**config.mk**
```make
export PLATFORM = asap7
export DESIGN_NAME = arbiter_8way
export DESIGN_NICKNAME = d
export VERILOG_FILES = /design/src/rtl/arbiter_8way.sv
export SDC_FILE = /design/constraint.sdc
export NUM_CORES = 1
export LEC_CHECK = 0
export BUFFER_PORTS_ARGS = -buffer_cell BUFx4_ASAP7_75t_R
export CAP_MARGIN = 10
export CORE_MARGIN = 1
export CORE_UTILIZATION = 35
export CORNER = BC
export DETAILED_ROUTE_END_ITERATION = 7
export PLACE_DENSITY = 0.6
export SKIP_LAST_GASP = 1
export SYNTH_ARGS = -nofsm -noshare
export SYNTH_HDL_FRONTEND = slang
export SYNTH_SLANG_ARGS = --single-unit
```
**constraint.sdc**
```tcl
# times in ps, capacitances in fF
create_clock -name clk -period 319 [get_ports clk]
set_clock_uncertainty 5 [all_clocks]
set_input_delay 0 -clock clk [delete_from_list [all_inputs] [get_ports clk]]
set_output_delay 0 -clock clk [all_outputs]
set_load 1 [all_outputs]
```
**src/rtl/arbiter_8way.sv**
```systemverilog
// ---------------------------------------------------------------------------
// arbiter_8way
//   Round-robin arbiter for an 8-way downstream selector. It holds one grant
//   at a time and inserts exactly one idle cycle between grants. After a
//   grant is released, the requester following the released owner gets the
//   highest priority.
//
//   Parameters
//     TIMEOUT  maximum number of cycles a grant may be held (2..255). It is
//              used only when ARB_TIMEOUT_EN is defined.
//
//   Optional feature
//     ARB_TIMEOUT_EN  When defined, builds an 8-bit hold counter. The counter
//                     force-releases a grant after TIMEOUT cycles and pulses
//                     timeout for one cycle. When undefined, no counter is
//                     built and timeout is tied to 0.
//
//   Ports
//     clk      in   1  rising-edge clock
//     reset    in   1  synchronous active-high reset
//     req      in   8  request lines, one per selector input
//     done     in   1  current owner releases its grant this cycle
//     sel      out  3  registered index of the granted requester
//     gnt      out  8  registered one-hot grant (0 when not valid)
//     valid    out  1  registered; high while a grant is held
//     timeout  out  1  registered one-cycle pulse on forced release
// ---------------------------------------------------------------------------
module arbiter_8way #(
  parameter int TIMEOUT = 16
) (
  input  logic       clk,
  input  logic       reset,
  input  logic [7:0] req,
  input  logic       done,
  output logic [2:0] sel,
  output logic [7:0] gnt,
  output logic       valid,
  output logic       timeout
);

  if (TIMEOUT < 2 || TIMEOUT > 255) begin : g_bad_timeout
    $error("arbiter_8way: TIMEOUT must be in 2..255");
  end

  typedef enum logic {
    IDLE  = 1'b0,
    GRANT = 1'b1
  } state_t;

  state_t     state_q, state_d;
  logic [2:0] ptr_q, ptr_d;
  logic [2:0] sel_d;
  logic [7:0] gnt_d;
  logic       valid_d;
  logic [2:0] pick;
  logic       rel_evt;

  // Rotate the request vector so that ptr sits at bit 0. Then take the lowest
  // set bit and add ptr back, which gives a circular scan ptr, ptr+1, ...
  function automatic logic [2:0] rr_pick(input logic [7:0] r, input logic [2:0] p);
    logic [15:0] dbl;
    logic [7:0]  rot;
    logic [2:0]  off;
    dbl = {r, r} >> p;
    rot = dbl[7:0];
    off = 3'd0;
    for (int i = 7; i >= 0; i--) begin
      if (rot[i]) off = 3'(i);
    end
    return p + off;
  endfunction

  assign pick    = rr_pick(req, ptr_q);
  // A withdrawn request and an explicit done are the same release event.
  assign rel_evt = done | ~req[sel];

`ifdef ARB_TIMEOUT_EN
  localparam logic [7:0] HOLD_LAST = 8'(TIMEOUT - 1);
  logic [7:0] cnt_q, cnt_d;
  logic       tmo_q, tmo_d;
  logic       expire;

  assign expire  = (state_q == GRANT) && (cnt_q == HOLD_LAST);
  assign timeout = tmo_q;
`else
  assign timeout = 1'b0;
`endif

  always_comb begin
    state_d = state_q;
    ptr_d   = ptr_q;
    sel_d   = sel;
    gnt_d   = gnt;
    valid_d = valid;
`ifdef ARB_TIMEOUT_EN
    cnt_d   = cnt_q;
    tmo_d   = 1'b0;
`endif
    case (state_q)
      IDLE: begin
        valid_d = 1'b0;
        gnt_d   = 8'h00;
        if (|req) begin
          state_d = GRANT;
          sel_d   = pick;
          gnt_d   = 8'h01 << pick;
          valid_d = 1'b1;
`ifdef ARB_TIMEOUT_EN
          cnt_d   = 8'd0;
`endif
        end
      end
      GRANT: begin
`ifdef ARB_TIMEOUT_EN
        cnt_d = cnt_q + 8'd1;
        if (rel_evt || expire) begin
          // A real release in the expiry cycle takes priority, so no pulse.
          tmo_d = expire && !rel_evt;
`else
        if (rel_evt) begin
`endif
          state_d = IDLE;
          valid_d = 1'b0;
          gnt_d   = 8'h00;
          ptr_d   = sel + 3'd1;
        end
      end
      default: state_d = IDLE;
    endcase
  end

  // Output / state register stage
  always_ff @(posedge clk) begin
    if (reset) begin
      state_q <= IDLE;
      ptr_q   <= 3'd0;
      sel     <= 3'd0;
      gnt     <= 8'h00;
      valid   <= 1'b0;
`ifdef ARB_TIMEOUT_EN
      cnt_q   <= 8'd0;
      tmo_q   <= 1'b0;
`endif
    end else begin
      state_q <= state_d;
      ptr_q   <= ptr_d;
      sel     <= sel_d;
      gnt     <= gnt_d;
      valid   <= valid_d;
`ifdef ARB_TIMEOUT_EN
      cnt_q   <= cnt_d;
      tmo_q   <= tmo_d;
`endif
    end
  end

endmodule

```
==> summary.md, run 1 <==
| Metric | Value |
|---|---|
| Clock Power Share | just under 8% |
| DP Cell Count | around 290 |
| DIE AREA | 101 sq um |
| Worst-path cell chain | BUFx6f, BUFx12f, BUFx12f, OA211x2, OR3x1, AND4x1, AO211x2, AO32x1, NOR2x1, FAx1, XNOR2x2, XOR2x2, AND2x4, AND3x1, OA21x2 |
| Critical Path End | gnt[3] |
| M4 wire length | 29 microns |
| Ys Warns | 1 |
| CTS max path bufs | 2 |
| Fin worst setup slack | -15.6 ps |
| CTS Buf Count | 3 |
| Largest area contributor in the netlist | DFFHQNx1 |
| Psw | 0.171 mW |
| CTS clock-pin slew for the worst setup and hold paths | 20 ps |
| Die Wd | 10.0 microns |
| Antenna Diode Count | 0 |
| Status | complete, but fails checks |
| Leak | 21.2 nW |
| Ports | 24 |
| Post-route cell area | 30.1 sq um |
| Synth Register Bits | 16 |
| Netlist Area Pre-Place | approximately 23 sq um |
| Worst path most repeated cell | BUFx12f |
| Max stage delay on crit path | 41 ps |
| Iteration-0 DRC Markers | 32 |
| RD Place Congestion | about 0.54 |
| Fillers | 340 |
| Failing checks | negative setup slack |
| CTS tree | built |
| Final cycle utilization of the critical path | 105% |
| Total GRT Usage | under 10% |
| Slew margin rel. | between 70 and 80% |
| Synth cell types | 33 |
| Placed inst area | 27.9 sq um |
| Total gr overflow | 0 |
| Vias in the first global route | 1800 |
| Critical path class | reg2reg |
| Worst skew pair latency | 31 ps |
| Post-synth top area share | between 20% and 30% |
| RR Endpoint | gnt[3] |
| DRT Pass-1 Iters | 4 |
| Via density | 6.37 |
| Area contributors post-synth | DFFHQNx1, OA211x2, OA21x2 |
| Origin of the critical flop-to-flop path | ptr_q[1] |
| Hold Slack | 2.94 ps |
| Worst Path Max Fanout | 7 |
| Total Power | around 0.46 mW |
| Worst Setup End Kind | flip-flop |
| Root Buffer | BUFx2 |
| Worst slack, placed | -17.3 ps |
| Worst setup SP type | flip-flop |
| Global-route wire length before repair | about 780 microns |
| Largest vdd supply drop | 2.81 mV |
| Initial core utilization | 36.0% |
| Final hold vios | 0 |
| MaxCap Viol Count | 0 |
| Crit path required time | 339 ps |
| Slew @ Worst Pin | approximately 71 ps |
| Synth Instances | 198 |
| Flop-to-flop setup slack | -16 ps |
| Vias after detailed routing | just under 2000 |
| Final setup viols | 9 |
| Fraction of layout instances using a drive strength above 1 | between 50 and 60% |
| Synth Net Count | 210 |
| Residual DRC | 0 |
| Layout area overhead | 33.6% |
| Worst min path class | in2reg |
| Internal power | between 0.2 and 0.3 mW |
| HPWL after detailed placement | 395 microns |
| CP arrival | 355 ps |
| Mean Syn Cell Area | 0.114 sq um |
| Largest net degree at the start of global routing | 19 |
| Die H | 10.0 microns |
| R2R cell count | 15 |
| Routed wire length | a little under 500 microns |
| Finished Layout Cells | 310 |
| Worst Setup SP | ptr_q[1] |
| Antenna-violating nets left | 0 |
| Min Tclk post-route | 335 ps |
| Clk sink count | 16 |
| RSZ-0062 raised after global routing | true |
| Post-layout net count | approximately 270 |
| Part of the power in registers | 24.0% |
| Combinational Power Share | about two thirds |
| Wl on M2 | 198 microns |
| Sw Share | a little under two fifths |
| H-tree Lvls | 1 |
| Setup TNS | -99.6 ps |
| M3 Wirelength | ~250 microns |
| CP max-delay cell | DFFHQNx1 |
| F_max | 2990 MHz |
| FP Rows | 29 |
| PortBufs | 22 |
| Max Slew Vio Count | 0 |
| Core area | 62.6 sq um |
| Sequential cell area fraction in the yosys report | around a fifth |
| PwrDens | 15300 nW/um^2 |
| Core Util, Final | 48.1% |
| Drt wl/cell | 1.60 microns |
==> synthesized netlist by cell type, drive strengths merged <==
cell	n
AO32	3
INV	27
OA21	16
XOR2	1
AO211	1
OAI21	6
XNOR2	7
BUF	12
AOI221	1
AND4	3
AO21	5
OA211	26
OR2	2
NAND3	2
OR4	6
AOI21	6
AO221	1
NAND2	18
AOI211	2
TIELO	1
FA	1
OR3	16
DFFHQN	16
AND3	4
AND2	6
NOR2	8
AOI22	1
==> worst min-delay path by stage <==
stage,from,to,slack [ps],cells after the start
finish,reset,gnt[0],3,4
global route,reset,gnt[2],2,4
CTS,reset,gnt[0],2,4
detailed placement,reset,gnt[0],12,2
global placement,reset,gnt[4],12,2
floorplan,reset,gnt[0],10,2
==> timing repair <==
action	4_1_cts	5_1_grt
gates cloned	0	1
setup buffers	2	9
gates resized for setup	0	11
pin swaps	0	11
hold buffers	2	0
endpoints found under the hold margin	7	0
setup endpoints to repair	7	9
==> flip-flops by register name (all words and copies together), names as in the netlist <==
name     flops
state_q      1
valid        1
sel          3
gnt          8
ptr_q        3
==> area by class of cell <==
class	instances	area (sq um)	share of cell area, %
Clock buffer	3	0.219	0.726
Inverter	27	1.20	3.97
Multi-Input combinational cell	142	15.7	52.3
Sequential cell	16	4.67	15.5
Tap cell	58	1.69	5.61
Tie cell	1	0.0437	0.145
Timing Repair Buffer	63	6.56	21.8
==> per-layer routing <==
layer	vias to the layer above	track usage, %	share of wire [%]
M7	-	0	0
M6	0	0	0
M5	0	1.45	2.8
M4	24	1.51	5.8
M3	80	12.2	51
M2	1067	13.6	40
M1	805	-	-
==> logic make-up (layout without fill, tap and decap cells) <==
family                     count (synthesis)  in the layout  synth area share, %
AOI/OAI and AO/OA                         68             68                 35.2
xor gates and xnor gates                   8              8                 5.76
adders and majority gates                  1              1                0.906
buffers and inverters                     39             93                 10.5
DFF                                       16             16                 20.7
other                                      1              1                0.194
and+or+nand+nor                           65             65                 26.7
==> power groups by stage <==
stage / Clock, mW / Sequential (mW) / Combinational (mW)
floorplan: 0 / 0.108 / 0.221
global placement: 0 / 0.113 / 0.283
detailed placement: 0 / 0.113 / 0.282
CTS: 0.0365 / 0.110 / 0.286
global route: 0.0385 / 0.111 / 0.325
finish: 0.0353 / 0.110 / 0.314
==> cell usage in the layout (no fill, tap or decap), types with 2 or more instances in the layout <==
master,synthesis,layout
AND2x2,6,5
AND3x1,4,4
AND4x1,3,3
AO21x1,5,5
AO32x1,3,3
AOI211x1,2,2
AOI21x1,6,6
BUFx12f,1,3
BUFx2,7,5
BUFx3,3,32
BUFx4,0,22
BUFx6f,1,4
DFFHQNx1,16,16
INVx1,26,26
NAND2x1,17,13
NAND2x2,1,5
NAND3x1,2,2
NOR2x1,8,8
OA211x2,26,26
OA21x2,16,16
OAI21x1,6,6
OR2x2,2,2
OR3x1,16,16
OR4x1,6,6
XNOR2x2,6,6
==> critical path, delay by kind of cell (launching register included) <==
family	cells	cell delay, ps
AOI/OAI and AO/OA	4	77
xor gates and xnor gates	2	56
adders and majority gates	1	19
buffers and inverters	3	45
DFF	1	41
and+or+nand+nor	5	83
Note: power is estimated with default switching activity, not from simulation.
==> inputs of run 2 (changes only) <==
Settings changed: ABC_AREA set to 1, PLACE_DENSITY 0.6 to 0.59.
==> run 2 against run 1 <==
The run now ends clean. Design area increased by 11%. Area after synthesis increased by 22%. Clock-buffer cell count stayed put. Non-clock buffer count is 16 lower. Critical path type unchanged. Die area up 17%. Sequential share of layout area decreased by 1.5 points.
==> summary.md, run 2 <==
| Metric | Value |
|---|---|
| Critical path class | reg2reg |
| Largest area contributor in the netlist | NAND2x1 |
| Total gr overflow | 0 (unchanged) |
| Combinational Power Share | 70.7% (+2.3 points) |
| Sequential cell area fraction in the yosys report | 17.0% (-3.7 points) |
| GR Util M3 | 11.6% (-0.54 points) |
| Mean Syn Cell Area | 0.115 sq um (+1.1%) |
| Clock Power Share | 7.7% (about the same) |
| Via density | 5.92 (-7.2%) |
| CTS max path bufs | 2 (unchanged) |
| Worst Setup End Kind | flip-flop |
| Worst Path Max Fanout | 6 (-1) |
| Global-route wire length before repair | 913 microns (+17%) |
| Die H | 10.9 microns (+8.4%) |
| Final cycle utilization of the critical path | 97.6% (-7.3 points) |
| Psw | 0.227 mW (+33%) |
| Iteration-0 DRC Markers | 24 (-25%) |
| Biggest regs | gnt (8), ptr_q (3), sel (3) |
| Vias after detailed routing | 2023 (+2.4%) |
| Core area | 76.0 sq um (+22%) |
| Sw Share | 47.8% (+11 points) |
| Min Tclk post-route | 311 ps (-23.4 ps) |
| Antenna Diode Count | 0 (unchanged) |
| Initial core utilization | 36.2% (+0.14 points) |
| DRT Pass-1 Iters | 3 (-1) |
| Routed wire length | 556 microns (+12%) |
| RD Place Congestion | 0.579 (+7.1%) |
| Status | finished clean |
| CTS tree | built |
| CTS clock-pin slew for the worst setup and hold paths | 20 ps (about the same) |
| Async SR Flop Fraction | 0% (unchanged) |
| Finished Layout Cells | 342 (+10%) |
| Synth Instances | 239 (+21%) |
| Core Util, Final | 43.8% (-4.3 points) |
| Synth Net Count | 251 (+20%) |
| Netlist Area Pre-Place | 27.5 sq um (+22%) |
| Commonest non-fill, non-tap cells in the layout | NAND2x1, AOI21x1, INVx1 |
| DIE AREA | 118 sq um (+17%) |
| CTS Buf Count | 3 (unchanged) |
| Total Power | 0.476 mW (+3.4%) |
| Origin of the critical flop-to-flop path | ptr_q[0] |
| Root Buffer | BUFx2 |
| Internal power | 0.248 mW (-14%) |
| Antenna-violating nets left | 0 (unchanged) |
| H-tree Lvls | 1 (unchanged) |
| PortBufs | 22 (unchanged) |
| Worst Setup SP | ptr_q[0] |
| Die Wd | 10.9 microns (+8.4%) |
| Crit path required time | 337 ps (-3 ps) |
| Area contributors post-synth | NAND2x1, DFFHQNx1, AOI21x1 |
| FP Rows | 32 (+10%) |
| Worst skew pair latency | 32 ps (about the same) |
| Setup TNS | 0 ps (+99.6 ps) |
| Commonest non-fill, non-tap cell in the layout | NAND2x1 |
| Max reg flops | 8 (unchanged) |
| Clk sink count | 16 (unchanged) |
| PwrDens | 14300 nW/um^2 (-6.5%) |
| Fraction of layout instances using a drive strength above 1 | 34.5% (-17 points) |
| Final hold vios | 0 (unchanged) |
| Hold Slack | 5.75 ps (+2.81 ps) |
| Ports | 24 (unchanged) |
| M4 usage | 1.40% (-0.11 points) |
| Top-count cell post-synth | NAND2x1 |
| Worst setup SP type | flip-flop |
| HPWL after detailed placement | 454 microns (+15%) |
| Residual DRC | 0 (unchanged) |
| GR Util M2 | 13.9% (+0.28 points) |
| Post-synth top area share | 17.8% (-2.9 points) |
| Worst min path class | in2reg |
| Synth cell types | 34 (+3.0%) |
| Max Slew Vio Count | 0 (unchanged) |
| CP arrival | 329 ps (-26 ps) |
| Hold Crit Start | reset |
| Most common flop cell mapped by yosys | DFFHQNx1 |
| Largest reg by FF count | gnt |
| Final setup viols | 0 (-9) |
| Vias in the first global route | 1978 (+9.9%) |
| Ys Warns | 1 (unchanged) |
| Slew @ Worst Pin | 57.3 ps (-14.1 ps) |
| DP Cell Count | 334 (+14%) |
| Largest vdd supply drop | 2.66 mV (-5.3%) |
| Post-layout net count | 292 (+9.8%) |
| Leak | 21.6 nW (+2.3%) |
| Slew margin rel. | 82.1% (+4.4 points) |
| Drt wl/cell | 1.63 microns (+1.6%) |
| Flop-to-flop setup slack | 8 ps (+23 ps) |
| Total GRT Usage | 5.82% (-0.13 points) |
| Layout area overhead | 21.2% |
| Synth Register Bits | 16 (unchanged) |
| Busiest grt layer | M2 |
| Largest net degree at the start of global routing | 18 (-1) |
| List of most frequent post-synthesis cells | NAND2x1, AOI21x1, INVx1 |
| F_max | 3210 MHz (+7.5%) |
| MaxCap Viol Count | 0 (unchanged) |
| Part of the power in registers | 21.6% (-2.4 points) |
-- run 2: path summary, 6_finish.rpt --
path	end	cells after the start
worst min-delay path	gnt[0]	4
worst max-delay path	gnt[5]	16
worst max register to register	gnt[5]	16
worst min register to register	valid	2
-- run 2: timing repair --
item | in CTS | in global routing
resized for setup | 0 | 10
hold endpoints to repair | 8 | 0
hold buffers | 2 | 0
setup buffers | 0 | 3
endpoints found under the setup margin | 0 | 9
-- run 2: cell families after synthesis --
group	count (synthesis)	synth area share [%]
flip-flops	16	17.0
other	1	0.159
adder cells (fa/ha/maj)	1	0.742
AO/OA/AOI/OAI	81	33.8
buffers and inverters	45	11.9
AND/OR/NAND/NOR	90	33.5
XOR/XNOR	5	2.97
-- run 2: worst max-delay path, stage by stage, from the launching register on --
cell	delay [ps]
DFFHQNx1	43
BUFx6f	22
BUFx3	15
NAND2x1	13
AND3x4	24
NOR2x2	11
NAND2x2	10
NAND2x2	10
NAND2x2	9
OA21x2	19
NOR2x2	9
FAx1	18
XOR2x2	28
XOR2x2	29
INVx4	12
NAND3x1	10
AOI21x1	10
-- run 2: per-stage QoR --
stage                     instance area, sq um  setup WS (ps)
after floorplan                           27.5           6.55
after global placement                    32.0           1.75
after detailed placement                  32.0         0.0751
after CTS                                 32.4           3.02
after global routing                      33.3         -0.526
final                                     33.3           7.79
-- run 2: final cells by class --
cell class              count  area, sq um
clock buffers               3        0.219
well taps                  64         1.87
fillers                   410         42.7
inverters                  34         1.72
flip-flops and latches     16         4.67
multi-input cells         177         20.0
repair buffers             47         4.78
tie cells                   1       0.0437
-- run 2: routing by layer --
metal / vias up / routed length [microns]
M1: 847 / -
M2: 1098 / 242
M3: 61 / 272
M4: 17 / 30
M5: 0 / 11
M6: 0 / 0
M7: - / 0
-- run 2: power groups by stage --
stage | Clock, mW | Combinational [mW] | Sequential (mW)
after global routing | 0.0387 | 0.352 | 0.103
after detailed placement | 0 | 0.324 | 0.106
final | 0.0366 | 0.336 | 0.103
after global placement | 0 | 0.323 | 0.106
after CTS | 0.0366 | 0.325 | 0.103
after floorplan | 0 | 0.270 | 0.105
==> inputs of run 3 (changes only) <==
Clock period 319 ps to 280 ps, I/O delays scaled along.
==> run 3 against run 2 <==
Total power increased by 24%. Critical path type unchanged. Highest routed layer unchanged. Flip-flop and latch count stayed put. Register-to-register slack worse by 32 ps. The flow now finishes with violations (negative setup slack).
==> summary.md, run 3 (synthesis results as in run 2) <==
| Metric | Value |
|---|---|
| CTS Buf Count | 3 (unchanged) |
| Vias in the first global route | 2035 (+2.9%) |
| Worst Setup SP | ptr_q[0] |
| Failing checks | negative setup slack |
| Crit path required time | 299 ps (-38 ps) |
| Slew margin rel. | 86.5% (+4.4 points) |
| CP Depth | 15 (-1) |
| Commonest non-fill, non-tap cell in the layout | NAND2x1 |
| RD Place Congestion | 0.537 (-7.2%) |
| Via density | 5.81 (-1.7%) |
| CP top delay family | simple AND/OR/NAND/NOR gates |
| Total GRT Usage | 6.03% (+0.20 points) |
| Die Wd | 10.9 microns (unchanged) |
| PwrDens | 16400 nW/um^2 (+15%) |
| Global-route wire length before repair | 950 microns (+4.1%) |
| PortBufs | 22 (unchanged) |
| Antenna Diode Count | 0 (unchanged) |
| Post-layout net count | 311 (+6.5%) |
| Vias after detailed routing | 2104 (+4.0%) |
| Total gr overflow | 0 (unchanged) |
| Leak | 24.3 nW (+13%) |
| HPWL after detailed placement | 464 microns (+2.3%) |
| Final setup viols | 9 (+9) |
| Worst min path class | in2reg |
| Slew @ Worst Pin | 43.3 ps (-14.0 ps) |
| FP Rows | 32 (unchanged) |
| Layout area overhead | 30.6% |
| Hold depth | 5 (+1) |
| Worst skew pair latency | 34 ps (about the same) |
| R2R cell count | 15 (-1) |
| H-tree Lvls | 1 (unchanged) |
| Final cycle utilization of the critical path | 109% (+11 points) |
| CP max-delay cell | DFFHQNx1 |
| Root Buffer | BUFx2 |
| Wl on M2 | 238 microns (-1.7%) |
| Max stage delay on crit path | 42 ps (-2 ps) |
| Ports | 24 (unchanged) |
| Hold Crit Start | reset |
| CTS clock-pin slew for the worst setup and hold paths | 24 ps (+3 ps) |
| Worst-path cell chain | BUFx6f, BUFx12f, NAND2x1, AOI21x1, OAI21x1, NAND2x1, AND2x2, OA21x2, NOR2x2, FAx1, XOR2x2, XOR2x2, INVx4, NAND3x1, AOI21x1 |
| M4 wire length | 24 microns (-20%) |
| MaxCap Viol Count | 0 (unchanged) |
| Max Slew Vio Count | 0 (unchanged) |
| GR Util M2 | 14.5% (+0.64 points) |
| Worst slack, placed | -29.4 ps (-29.4 ps) |
| Largest net degree at the start of global routing | 17 (-1) |
| Min Tclk post-route | 305 ps (-6.69 ps) |
| Origin of the critical flop-to-flop path | ptr_q[0] |
| Clk sink count | 16 (unchanged) |
| CTS tree | built |
| Initial core utilization | 36.2% (unchanged) |
| Routed wire length | 551 microns (-0.90%) |
| M3 Wirelength | 276 microns (+1.5%) |
| Core area | 76.0 sq um (unchanged) |
| Status | complete, but fails checks |
| Largest vdd supply drop | 2.97 mV (+12%) |
| Fin worst setup slack | -24.5 ps (-32.3 ps) |
| Final hold vios | 0 (unchanged) |
| GR Util M3 | 12.1% (+0.44 points) |
| CTS max path bufs | 2 (unchanged) |
| Worst path buffer plus inverter count | 3 (unchanged) |
| Busiest grt layer | M2 |
| Drt wl/cell | 1.52 microns (-6.4%) |
| Antenna-violating nets left | 0 (unchanged) |
| Iteration-0 DRC Markers | 57 (+140%) |
| Finished Layout Cells | 362 (+5.8%) |
| DP Cell Count | 349 (+4.5%) |
| Max reg flops | 8 (unchanged) |
| Worst setup SP type | flip-flop |
| Largest reg by FF count | gnt |
| Die H | 10.9 microns (unchanged) |
| Critical path class | reg2reg |
| Residual DRC | 0 (unchanged) |
| DRT Pass-1 Iters | 3 (unchanged) |
| M4 usage | 1.04% (-0.37 points) |
| Commonest non-fill, non-tap cells in the layout | NAND2x1, AOI21x1, INVx1 |
| Worst Path Max Fanout | 7 (+1) |
| Fraction of layout instances using a drive strength above 1 | 40.6% (+6.1 points) |
| CP arrival | 323 ps (-6 ps) |
| F_max | 3280 MHz (+2.2%) |
| Worst Setup End Kind | flip-flop |
| RSZ-0062 raised after global routing | true |
| DIE AREA | 118 sq um (unchanged) |
| Biggest regs | gnt (8), ptr_q (3), sel (3) |
run 3: worst paths after layout:
check	end	slack, ps
worst max register to register	gnt[5]	-25
worst min-delay path	gnt[4]	10
worst max-delay path	gnt[5]	-25
worst min register to register	valid	42
run 3: routing by layer:
layer,share of wire (%),vias to the layer above
M7,0,-
M3,50,64
M4,4.4,16
M1,-,887
M5,2.2,0
M6,0,0
M2,43,1137
run 3: tightest hold or removal path, cell delays in order:
cell and delay [ps]:
BUFx2 10, BUFx2 11, BUFx2 12, BUFx4 22, AOI21x1 7
run 3: timing repair:
item                                    CTS  global route
setup buffers                             3             2
gates resized for setup                   3             9
pin swaps                                 5            12
endpoints found under the setup margin    9            10
cloned                                    0             1
hold buffers                              3             0
endpoints found under the hold margin     9             0
run 3: where the power goes:
group          switching [mW]  leakage, nW  internal [mW]
clock network          0.0298        0.217         0.0231
registers              0.0102         2.60          0.107
logic                   0.232         21.5          0.186
total                   0.272         24.3          0.317
run 3: per-stage QoR:
| step | instance area (sq um) | setup TNS (ps) | utilization [%] | power, mW | hold slack, ps |
|---|---|---|---|---|---|
| global route | 35.9 | -272 | 47.2 | 0.611 | 11.4 |
| finish | 35.9 | -181 | 47.2 | 0.588 | 10.3 |
| global placement | 33.9 | -187 | 44.6 | 0.518 | 14.2 |
| detailed placement | 33.9 | -218 | 44.6 | 0.519 | 14.1 |
| CTS | 35.1 | -186 | 46.1 | 0.578 | 9.50 |
| floorplan | 27.9 | -198 | - | 0.431 | 12.5 |
run 3: area by class of cell:
type                    count  area, sq um
inverters                  34         1.72
clock buffers               4        0.335
multi-input cells         177         20.4
well taps                  64         1.87
tie cells                   1       0.0437
repair inverters            1        0.102
fillers                   415         40.1
repair buffers             65         6.81
flip-flops and latches     16         4.67
